`src/rtl/osc_meas_ctrl.sv`:
```
// osc_meas_ctrl: snapshot sequencer for the ring-oscillator counter, emitting edges-per-gate deltas with handshake timeout detection
module osc_meas_ctrl #(
  parameter logic [31:0] GATE_CYCLES = 32'd1000000,
  parameter logic [31:0] ACK_TIMEOUT = 32'd1024
) (
  input  logic        ref_clk,
  input  logic        rst_n,
  input  logic        enable,
  output logic        osc_latch_req,
  input  logic        osc_latch_ack,
  input  logic [31:0] osc_counter_latch,
  output logic [31:0] meas_count,
  output logic        meas_valid,
  output logic [15:0] meas_seq,
  output logic        timeout_err,
  input  logic        err_clr
);
  typedef enum logic [1:0] {IDLE, REQ, DROP, GATE} state_t;
  state_t state_q, state_d;
  logic [31:0] timer_q, timer_d, gate_q, gate_d, prev_q, prev_d, count_q, count_d;
  logic [15:0] seq_q, seq_d;
  logic req_q, req_d, valid_q, valid_d, primed_q, primed_d, err_q, err_d;
  logic capture, abort;
  always_comb begin
    capture = state_q == REQ && osc_latch_ack;
    abort = timer_q == ACK_TIMEOUT - 32'd1 &&
            ((state_q == REQ && !osc_latch_ack) || (state_q == DROP && osc_latch_ack));
    state_d = state_q;
    case (state_q)
      IDLE: state_d = enable && !osc_latch_ack ? REQ : IDLE;
      REQ: state_d = capture || abort || !enable ? DROP : REQ;
      DROP: state_d = !osc_latch_ack ? (enable ? GATE : IDLE) : abort ? IDLE : DROP;
      GATE: state_d = !enable ? IDLE : gate_q == 32'd1 ? REQ : GATE;
      default: state_d = IDLE;
    endcase
    timer_d = state_d != state_q ? 32'd0 : timer_q + 32'd1;
    gate_d = state_d == GATE && state_q != GATE ? GATE_CYCLES : gate_q - 32'd1;
    req_d = state_d == REQ;
    prev_d = capture ? osc_counter_latch : prev_q;
    valid_d = capture && primed_q;
    count_d = valid_d ? osc_counter_latch - prev_q : count_q;
    seq_d = seq_q + {15'd0, valid_d};
    primed_d = !enable || abort ? 1'b0 : capture ? 1'b1 : primed_q;
    err_d = abort ? 1'b1 : err_clr ? 1'b0 : err_q;
  end
  always_ff @(posedge ref_clk or negedge rst_n) begin
    if (!rst_n) begin
      state_q <= IDLE;
      timer_q <= '0;
      gate_q <= '0;
      prev_q <= '0;
      count_q <= '0;
      seq_q <= '0;
      req_q <= 1'b0;
      valid_q <= 1'b0;
      primed_q <= 1'b0;
      err_q <= 1'b0;
    end else begin
      state_q <= state_d;
      timer_q <= timer_d;
      gate_q <= gate_d;
      prev_q <= prev_d;
      count_q <= count_d;
      seq_q <= seq_d;
      req_q <= req_d;
      valid_q <= valid_d;
      primed_q <= primed_d;
      err_q <= err_d;
    end
  end
  assign osc_latch_req = req_q;
  assign meas_count = count_q;
  assign meas_valid = valid_q;
  assign meas_seq = seq_q;
  assign timeout_err = err_q;
endmodule
```
`config.mk`:
```
export PLATFORM = asap7
export DESIGN_NAME = osc_meas_ctrl
export DESIGN_NICKNAME = d
export VERILOG_FILES = /design/src/rtl/osc_meas_ctrl.sv
export SDC_FILE = /design/constraint.sdc
export NUM_CORES = 1
export LEC_CHECK = 0
export BUFFER_PORTS_ARGS = -buffer_cell BUFx4_ASAP7_75t_R
export CORE_ASPECT_RATIO = 1.1
export CORE_MARGIN = 3
export CORE_UTILIZATION = 61
export CORNER = TC
export DETAILED_ROUTE_END_ITERATION = 8
export PLACE_DENSITY_LB_ADDON = 0.08
export SLEW_MARGIN = 30
export SYNTH_ARGS = -nofsm -noshare
export SYNTH_HDL_FRONTEND = slang
export SYNTH_SLANG_ARGS = --single-unit
```
`constraint.sdc`:
```
# times in ps, capacitances in fF
create_clock -name ref_clk -period 1140 [get_ports ref_clk]
set_input_delay 228 -clock ref_clk [delete_from_list [all_inputs] [get_ports ref_clk]]
set_output_delay 228 -clock ref_clk [all_outputs]
set_load 0.5 [all_outputs]
```
Word-level counts from Yosys, hierarchy flattened
Index checks and enable logic that the tools add are counted.

word-level totals
  register bits = 150
  output and inout port bits = 51
  bits of input ports = 37
  word-level logic and storage cells = 53

operators by class
  $add $sub $neg = 4
  reductions and logical operators = 16
  equality and inequality tests = 9
  mux-type cells = 14

operators by type and width
  kind                                                                     count
  32-bit 2-to-1 mux                                                        2
  32-bit by 1-bit adder with 32-bit output, second input constant          1
  32-bit by 1-bit equality test with 1-bit output, second input constant   1
  32-bit by 10-bit equality test with 1-bit output, second input constant  1
  32-bit by 1-bit subtractor with 32-bit output, second input constant     1
  32-bit subtractor                                                        1
  16-bit by 1-bit adder with 16-bit output                                 1
  2-bit 2-to-1 mux                                                         6
  2-bit case mux with 4 select lines                                       1
  1-bit logical AND                                                        7
  2-bit equality test, second input constant                               3
  1-bit 2-to-1 mux                                                         5
  2-bit by 1-bit equality test with 1-bit output, second input constant    2
  1-bit logical OR                                                         4
  2-bit nonzero test                                                       2
  1-bit logical NOT                                                        2
  2-bit logical NOT                                                        1
  2-bit inequality test                                                    1
  2-bit inequality test, second input constant                             1

Logic depth before layout (Yosys ltp)
Gate-level depths: netlist of the first run.

  depth after elaboration = 11
  mapped depth = 10
  mapped depth without buffers = 9

Least setup slack after synthesis of the first run
Ideal clock, no wire load.

  kind = input to register
  start = input port osc_latch_ack
  end = register seq_q[15], in the netlist meas_seq[15]
  arrival = 485.2 ps
  stages on the path = 7
  path slack = 630.2 ps
  buffers on the path = 0
  cell sequence = INVx1 -> OR4x1 -> OR5x1 -> OR3x1 -> OR2x2 -> OR5x1 -> XNOR2x1

on the way
  word-level cells in the longest chain between the ends = 3

ends and longest elaborated chain
  element                                   RTL line  source
  start: declaration                        10        input logic osc_latch_ack,
  1-bit logical AND                         25        capture = state_q == REQ && osc_latch_ack;
  1-bit logical AND                         40        valid_d = capture && primed_q;
  16-bit by 1-bit adder with 16-bit output  42        seq_d = seq_q + {15'd0, valid_d};
  named net seq_d[15]                       21        logic [15:0] seq_q, seq_d;
  end signal: assignment                    64        seq_q <= seq_d;
  end: declaration                          21

The timed path passes the listed nets, and every way through them passes these cells.
A chain may end at the register's enable or synchronous reset.

Worst setup path after layout of the first run
  start = input port osc_latch_ack
  end = register count_q[30], in the netlist meas_count[30]

on the way
  word-level cells in the longest chain between the ends = 2

ends and longest elaborated chain
  element                 RTL line  source
  1-bit logical AND       25
  1-bit logical AND       40
  end signal: assignment  63        count_q <= count_d;
  end: declaration        20        logic [31:0] timer_q, timer_d, gate_q, gate_d, prev_q, prev_d, count_q, count_d;

No other way between the ends.

==> results of run 1 <==
## power groups by stage
| stage | Combinational [µW] | Clock [µW] | Sequential [µW] |
|---|---|---|---|
| 2_1_floorplan | 220 | 0 | 202 |
| 3_3_place_gp | 275 | 0 | 207 |
| 3_5_place_dp | 278 | 0 | 207 |
| 4_1_cts | 279 | 139 | 205 |
| 5_1_grt | 293 | 145 | 207 |
| 6_report | 279 | 138 | 205 |
## how the worst min path moves through the flow
stage                      startpoint           to  slack (ps)  depth (start not counted)
final                     timeout_err  timeout_err          57                          1
after global routing      timeout_err  timeout_err          58                          1
after CTS                 timeout_err  timeout_err          57                          1
after detailed placement  timeout_err  timeout_err          58                          1
after global placement    timeout_err  timeout_err          57                          1
after floorplan           timeout_err  timeout_err          55                          1
## kinds of logic after synthesis
| logic type | count (synthesis) | synth area share |
|---|---|---|
| AND/OR/NAND/NOR | 346 | 0.234 |
| adder cells (fa/ha/maj) | 15 | 0.0151 |
| other | 1 | 0.000323 |
| buffers and inverters | 96 | 0.0371 |
| AO/OA/AOI/OAI | 225 | 0.184 |
| XOR/XNOR | 92 | 0.109 |
| flip-flops | 150 | 0.420 |
## through the flow
stage,instances,utilization
2_1_floorplan,1074,-
3_3_place_gp,1249,0.712
3_5_place_dp,1253,0.716
4_1_cts,1284,0.742
5_1_grt,1286,0.745
6_report,1286,0.745
## cell type report
cell class	instances	area, µm²	area share
Tap cell	112	3.27	0.0205
Clock buffer	17	3.37	0.0211
Clock inverter	14	2.08	0.0131
Sequential cell	150	56.9	0.357
Tie cell	150	6.56	0.0412
Inverter	69	3.02	0.0189
Timing Repair Buffer	96	10.7	0.0673
Multi-Input combinational cell	678	73.4	0.461
## critical path, delay by kind of cell
family / cells / cell delay, ps
compound gates: 1 / 30
buf+inv: 3 / 180
simple gates: 5 / 182
## per-layer routing
layer  GRT usage  vias up  share of wire
M5        0.0309        2          0.054
M6             0        0              0
M3         0.151      493           0.51
M2         0.161     5242           0.36
M7             0        -              0
M1             -     3560              -
M4        0.0144       98          0.076
## flip-flops by register name, indices dropped and copies added (netlist names)
name / count
timer_q: 32
gate_q: 32
meas_count: 32
meas_valid: 1
prev_q: 32
state_q: 2
osc_latch_req: 1
meas_seq: 16
timeout_err: 1
primed_q: 1
## synthesized netlist by cell type, types with 2 or more instances
cell type	n
AOI21x1	8
AND3x1	63
AOI211x1	8
NOR2x1	41
AOI221x1	3
INVx1	69
XOR2x2	50
NAND3x1	7
AO22x1	6
AO221x1	11
BUFx3	2
XNOR2x2	41
OR3x1	31
OR4x1	12
DFFASRHQNx1	150
BUFx2	25
NAND2x1	47
AO31x2	2
AND5x1	12
AND2x2	84
OR2x2	24
OA22x2	2
OA222x2	2
OR5x1	4
OA21x2	31
AO21x1	98
OA211x2	27
AND4x1	21
MAJx2	14
OAI21x1	16
AOI22x1	2
AO32x1	5
==> results.json, run 1 <==
{
  "outcome": "finished clean",
  "slowest_stage": "INVx1",
  "required_ps": 1213,
  "wl_per_cell_um": 2.08,
  "stdcell_area_um2": 159,
  "hold_viol": 0,
  "diodes": 0,
  "cts-root-buf": "BUFx4",
  "grt_remaining_overflow": 0,
  "worst_slew_pin_slew_ps": 205,
  "ys_seq_area_frac": 0.420,
  "grt_pass1_vias": 8547,
  "syn2layout_area_growth_pct": 17.7,
  "p_leak_uw": 0.116,
  "drt-total-wl_um": 2670,
  "synth_top_cell_by_area": "DFFASRHQNx1",
  "placed_cell_area_um2": 153,
  "drive_gt1_frac": 0.347,
  "core_um2": 214,
  "grt_pass1_wl_um": 4250,
  "io_pins": 88,
  "clk_pin_slew_ps": 17,
  "holdCritPathClass": "reg -> reg",
  "htreeDepth": 4,
  "cts_tree": "done",
  "clock_skew_ps": 7.99,
  "dieHeight_um": 21.6,
  "ys_ff_latch": 150,
  "max-vdd-ir-drop_mv": 1.45,
  "cts_buffer_depth": 2,
  "synth.area.top_cells": "DFFASRHQNx1 (42%), AO21x1 (6.3%), XOR2x2 (5.9%), AND2x2 (5.4%), XNOR2x2 (4.9%)",
  "fin_setup_tns_ps": 0,
  "syn_area_um2": 135,
  "cts_resized": 0,
  "worst-r2r-cell-count": 9,
  "drtPass1Iterations": 4,
  "synth.avg_cell_area_um2": 0.146,
  "cts_setup_buffers": 0,
  "dp_slack_ps": 496,
  "clock_power_share": 0.223,
  "p_total_uw": 622,
  "setup_violations": 0,
  "crit_type": "in -> reg",
  "clock.fmax_ghz": 1.80,
  "critPathMaxStageDelay_ps": 103,
  "die_w_um": 20.2,
  "crit_fanout": 38,
  "sw_frac_of_total": 0.361,
  "power_frac_comb": 0.448,
  "layout_common_cells": "DFFASRHQNx1 (150), TIEHIx1 (150), AO21x1 (98), BUFx4 (88), AND2x2 (84)",
  "start_kind": "input port",
  "worstSkewPairLatency_ps": 88,
  "rrSetupSlack_ps": 640,
  "crit_start": "osc_latch_ack",
  "switchingPower_uw": 225,
  "p_seq_frac": 0.329,
  "initial_core_util": 0.633,
  "fin_nets": 1200,
  "synth_cells": 925,
  "wl_m2_um": 969,
  "ant_nets": 0,
  "fillCellCount": 1103,
  "ys_types": 39,
  "p_int_uw": 397,
  "post-route-period-util": 0.488,
  "synth-warning-count": 1,
  "min_period_ps": 556,
  "io_buffers": 87,
  "timing.rr.start": "state_q[0]",
  "ys_async_sr_fraction": 1.00,
  "clock_sinks": 150,
  "dpl.hpwl_um": 2020,
  "dieArea_um2": 437,
  "track_usage": 0.0734,
  "r2r_end": "meas_count[30]",
  "endpoint": "meas_count[30]",
  "route.m3.wl_um": 1350,
  "rsz0062_at_grt": "false",
  "vias_per_cell": 7.31,
  "synth_flop_cell": "DFFASRHQNx1",
  "end_kind": "flop",
  "routed-via-count": 9395,
  "globalplace.congestion": 0.567,
  "drc": 0,
  "crit_chain": "BUFx4, AND3x1, NAND2x1, BUFx3, INVx1, AND4x1, NAND3x1, OA222x2, AND2x2",
  "row_count": 56,
  "timing.final.ws_setup_ps": 584,
  "synth_top_cell_area_share": 0.420,
  "power_density_nw_per_um2": 3900,
  "max_cap_viol_count": 0,
  "wl_m4_um": 202,
  "relSlewSlack": 0.361,
  "hold-worst-slack_ps": 56.7,
  "cts_buffers": 17,
  "grt_max_degree": 69,
  "slew_viol_final": 0,
  "drt_iter0_drc": 377,
  "ctsHoldBuffers": 0,
  "critPathArrivalTime_ps": 629
}
Power figures use the tool's default switching activity.
==> run 2, diff against run 1 <==
==> constraint.sdc (replaced) <==
# times in ps, capacitances in fF
create_clock -name ref_clk -period 535 [get_ports ref_clk]
set_input_delay 107 -clock ref_clk [delete_from_list [all_inputs] [get_ports ref_clk]]
set_output_delay 107 -clock ref_clk [all_outputs]
set_load 0.5 [all_outputs]
==> run 2 against run 1 <==
  * Global-route usage barely moved
  * Hold slack got worse by 20 ps
  * Largest cell class unchanged
  * Critical endpoint is now timer_q[20]
  * Cell area fell by 0.10%
==> results.json, run 2 (synthesis gave the netlist of run 1 again) <==
{
  "track_usage": 0.0734,
  "worst-r2r-cell-count": 7,
  "power_frac_comb": 0.443,
  "routed-via-count": 9390,
  "setup_violations": 0,
  "ctsHoldBuffers": 0,
  "rsz0062_at_grt": "false",
  "route.m3.wl_um": 1380,
  "relSlewSlack": 0.473,
  "rrSetupSlack_ps": 81,
  "sw_frac_of_total": 0.352,
  "cts-root-buf": "BUFx4",
  "fin_nets": 1198,
  "placed_cell_area_um2": 153,
  "cts_resized": 0,
  "hold-worst-slack_ps": 36.6,
  "slowest_stage": "OA221x2",
  "critPathMaxStageDelay_ps": 76,
  "crit_type": "reg -> reg",
  "die_w_um": 20.2,
  "critPathArrivalTime_ps": 531,
  "clock_skew_ps": 5.98,
  "wl_per_cell_um": 2.08,
  "syn2layout_area_growth_pct": 17.6,
  "core_um2": 214,
  "clock.fmax_ghz": 2.20,
  "diodes": 0,
  "globalplace.congestion": 0.565,
  "timing.rr.start": "timer_q[0]",
  "worstSkewPairLatency_ps": 86,
  "grt_pass1_vias": 8551,
  "dpl.hpwl_um": 1970,
  "crit_start": "timer_q[0]",
  "switchingPower_uw": 472,
  "worst_slew_pin_slew_ps": 169,
  "layout_common_cells": "DFFASRHQNx1 (150), TIEHIx1 (150), AO21x1 (98), BUFx4 (88), AND2x2 (84)",
  "row_count": 56,
  "clk_pin_slew_ps": 17,
  "cts_tree": "done",
  "clock_sinks": 150,
  "drt-total-wl_um": 2670,
  "wl_m4_um": 211,
  "cts_buffer_depth": 2,
  "grt_remaining_overflow": 0,
  "hold_viol": 0,
  "power_density_nw_per_um2": 8430,
  "htreeDepth": 4,
  "p_seq_frac": 0.325,
  "io_buffers": 87,
  "crit_chain": "OR5x1, OR3x1, INVx1, AND2x2, OAI22x1, OA221x2, OA211x2",
  "drt_iter0_drc": 337,
  "max-vdd-ir-drop_mv": 2.81,
  "p_int_uw": 869,
  "start_kind": "flop",
  "min_period_ps": 454,
  "post-route-period-util": 0.849,
  "grt_max_degree": 151,
  "io_pins": 88,
  "dieArea_um2": 437,
  "crit_fanout": 32,
  "initial_core_util": 0.633,
  "vias_per_cell": 7.31,
  "endpoint": "timer_q[20]",
  "wl_m2_um": 941,
  "p_leak_uw": 0.115,
  "clock_power_share": 0.232,
  "ant_nets": 0,
  "fin_setup_tns_ps": 0,
  "stdcell_area_um2": 159,
  "critPathBufInv": 1,
  "min_from": "err_clr",
  "outcome": "finished clean",
  "grt_pass1_wl_um": 4260,
  "max_cap_viol_count": 0,
  "required_ps": 611,
  "crit_family": "simple AND/OR/NAND/NOR gates",
  "crit_cells": 7,
  "drtPass1Iterations": 4,
  "cts_buffers": 17,
  "slew_viol_final": 0,
  "dieHeight_um": 21.6,
  "end_kind": "flop",
  "cts_setup_buffers": 0,
  "drc": 0,
  "drive_gt1_frac": 0.346,
  "holdCritPathClass": "in -> reg",
  "r2r_end": "timer_q[20]"
}
[run 2: cell count changes in the layout (fill, tap and decap cells not counted)]
cell          before  now
INVx8              1    0
INVx6              3    4
BUFx8              0    3
INVx4              4    1
BUFx6f             2    1
BUFx10            16   18
BUFx24             0    2
CKINVDCx5p33       2    1
BUFx2              0    1
BUFx16f            4    0
[run 2: worst reg2reg max path, delay by kind of cell (launching register included)]
family,cells,stage delay (ps)
simple gates,3,164
flops,1,75
buf+inv,1,34
compound gates,3,173
[run 2: stage by stage]
step,worst slack (ps),cells,power [µW],utilization
final,80.5,1285,1340,0.744
after floorplan,146,1074,899,-
after CTS,85.0,1283,1350,0.740
after detailed placement,85.2,1251,1030,0.714
after global routing,72.3,1285,1390,0.744
after global placement,89.0,1251,1030,0.714
[run 2: cell type report]
cell class	instances	area (µm²)
Timing Repair Buffer	94	10.4
Multi-Input combinational cell	678	73.4
Tap cell	112	3.27
Clock buffer	22	4.17
Fill cell	1124	54.8
Tie cell	150	6.56
Clock inverter	10	1.47
Sequential cell	150	56.9
Inverter	69	3.02
[run 2: metal layers]
metal	part of all wire	track usage
M4	0.079	0.0178
M6	0	0
M5	0.051	0.0275
M2	0.35	0.158
M7	0	0
M3	0.52	0.153
[run 2: power groups by stage]
stage / clock network [µW] / logic, µW / registers [µW]
after floorplan: 0 / 468 / 431
after global placement: 0 / 588 / 440
after detailed placement: 0 / 592 / 441
after CTS: 315 / 595 / 435
after global routing: 325 / 624 / 441
final: 312 / 594 / 435
[run 2: worst min path at each step]
stage                   to  cells after the start
4_1_cts        timeout_err                      2
2_1_floorplan  timeout_err                      1
3_3_place_gp   timeout_err                      1
6_report       timeout_err                      2
5_1_grt        timeout_err                      2
3_5_place_dp   timeout_err                      1
==> run 3, diff against run 2 <==
--- a/config.mk
+++ b/config.mk
@@ -8,7 +8,7 @@
 export BUFFER_PORTS_ARGS = -buffer_cell BUFx4_ASAP7_75t_R
 export CORE_ASPECT_RATIO = 1.1
 export CORE_MARGIN = 3
-export CORE_UTILIZATION = 61
+export CORE_UTILIZATION = 55
 export CORNER = TC
 export DETAILED_ROUTE_END_ITERATION = 8
 export PLACE_DENSITY_LB_ADDON = 0.08
==> constraint.sdc (replaced) <==
# times in ps, capacitances in fF
create_clock -name ref_clk -period 390 [get_ports ref_clk]
set_input_delay 78 -clock ref_clk [delete_from_list [all_inputs] [get_ports ref_clk]]
set_output_delay 78 -clock ref_clk [all_outputs]
set_load 0.5 [all_outputs]
==> run 3 against run 2 <==
  * Hold slack got worse by 35 ps
  * Clock power increased by 32%
  * Cell area rose by 0.66%
  * Flip-flop and latch count did not move
  * Sequential share of layout area down 0.23 points
  * Global-route usage down 0.38 points
  * Core utilization down 8.0 points
  * Fmax is 20% higher
  * Via count increased by 0.84%
  * Setup slack worse by 70 ps
  * Power rose by 37%
  * Cell count rose by 2.4%
==> results.json, run 3 (synthesis gave the netlist of run 1 again) <==
{
  "hold_viol": 0,
  "max-vdd-ir-drop_mv": 5.31,
  "critPathBufInv": 1,
  "drive_gt1_frac": 0.359,
  "die_w_um": 21.0,
  "rrSetupSlack_ps": 11,
  "dieArea_um2": 471,
  "ant_nets": 0,
  "p_leak_uw": 0.118,
  "cts_buffers": 17,
  "max_cap_viol_count": 0,
  "dpl.cell_count": 1284,
  "relSlewSlack": 0.226,
  "timing.rr.start": "gate_q[20]",
  "crit_type": "reg -> reg",
  "min_period_ps": 379,
  "fin_nets": 1221,
  "row_count": 60,
  "post-route-period-util": 0.972,
  "crit_chain": "AND4x1, AND5x1, AND4x1, AND5x1, OAI22x1, OA221x2, BUFx3, AND2x2",
  "required_ps": 468,
  "r2r_end": "timer_q[29]",
  "routed-via-count": 9469,
  "dp_slack_ps": 9.44,
  "ctsHoldBuffers": 0,
  "grt_remaining_overflow": 0,
  "drt_iter0_drc": 277,
  "fillCellCount": 1327,
  "slowest_stage": "DFFASRHQNx1",
  "core_um2": 241,
  "final_cells": 1316,
  "cts_tree": "done",
  "drtPass1Iterations": 4,
  "clock_sinks": 150,
  "io_buffers": 87,
  "power_density_nw_per_um2": 11500,
  "endpoint": "timer_q[29]",
  "critPathMaxStageDelay_ps": 67,
  "critPathArrivalTime_ps": 457,
  "stdcell_area_um2": 160,
  "cts_setup_buffers": 0,
  "initial_core_util": 0.561,
  "worst-r2r-cell-count": 8,
  "diodes": 0,
  "worstSkewPairLatency_ps": 87,
  "drc": 0,
  "outcome": "finished clean",
  "htreeDepth": 4,
  "wl_per_cell_um": 2.07,
  "setup_violations": 0,
  "cts-root-buf": "BUFx4",
  "vias_per_cell": 7.20,
  "track_usage": 0.0696,
  "globalplace.congestion": 0.561,
  "holdCritPathClass": "in -> async",
  "regArea_um2": 56.9,
  "worst_slew_pin_slew_ps": 248,
  "clock_skew_ps": 7.46,
  "grt_max_degree": 82,
  "final_core_util": 0.664,
  "cts_buffer_depth": 2,
  "rsz0062_at_grt": "false",
  "grt_pass1_wl_um": 4350,
  "start_kind": "flop",
  "clock.fmax_ghz": 2.64,
  "timing.final.ws_setup_ps": 10.8,
  "clk_pin_slew_ps": 18,
  "dieHeight_um": 22.5,
  "crit_fanout": 10,
  "crit_start": "gate_q[20]",
  "crit_family": "simple AND/OR/NAND/NOR gates",
  "multi_input_area_um2": 73.4,
  "cts_resized": 0,
  "fin_setup_tns_ps": 0,
  "layout_common_cells": "DFFASRHQNx1 (150), TIEHIx1 (150), AO21x1 (98), BUFx4 (88), AND2x2 (84)",
  "slew_viol_final": 0,
  "syn2layout_area_growth_pct": 18.4,
  "grt_pass1_vias": 8619,
  "drt-total-wl_um": 2730,
  "io_pins": 88,
  "dpl.hpwl_um": 2060,
  "crit_cells": 8,
  "placed_cell_area_um2": 155,
  "end_kind": "flop"
}
run 3: cell count changes in the layout (fill, tap and decap cells not counted), sizes merged:
| cell | before | now |
|---|---|---|
| CKINVDC | 2 | 0 |
| INV | 77 | 78 |
| BUF | 116 | 140 |
run 3: cell type report:
type,instances,share of cell area
tie,150,0.0410
tap,120,0.0218
sequential,150,0.355
inverter,69,0.0188
clock inverter,9,0.00519
multi-input combinational,678,0.458
timing repair buffer,117,0.0740
clock buffer,23,0.0258
run 3: worst min-delay path by stage:
stage,end,slack [ps],startpoint,cells past startpoint
after floorplan,timeout_err,55,timeout_err,1
after global placement,timeout_err,57,timeout_err,1
after detailed placement,timeout_err,59,timeout_err,1
after CTS,timeout_err,8,err_clr,2
after global routing,meas_count[11],2,rst_n,1
final,meas_count[11],2,rst_n,1
run 3: metrics by stage:
stage	power, µW	hold slack [ps]
finish	1830	1.99
CTS	1850	7.94
floorplan	1230	54.8
global placement	1430	57.0
global route	1900	2.34
detailed placement	1430	59.1
run 3: power by group:
| part | switching, µW | internal [µW] |
|---|---|---|
| logic | 363 | 470 |
| registers | 92.1 | 499 |
| clock network | 186 | 226 |
run 3: routing by layer:
| metal | up-vias | track usage | wire (µm) |
|---|---|---|---|
| M7 | - | 0 | 0 |
| M6 | 0 | 0 | 0 |
| M5 | 2 | 0.0248 | 139 |
| M4 | 86 | 0.0182 | 204 |
| M3 | 439 | 0.143 | 1380 |
| M2 | 5340 | 0.152 | 1010 |
| M1 | 3602 | - | - |
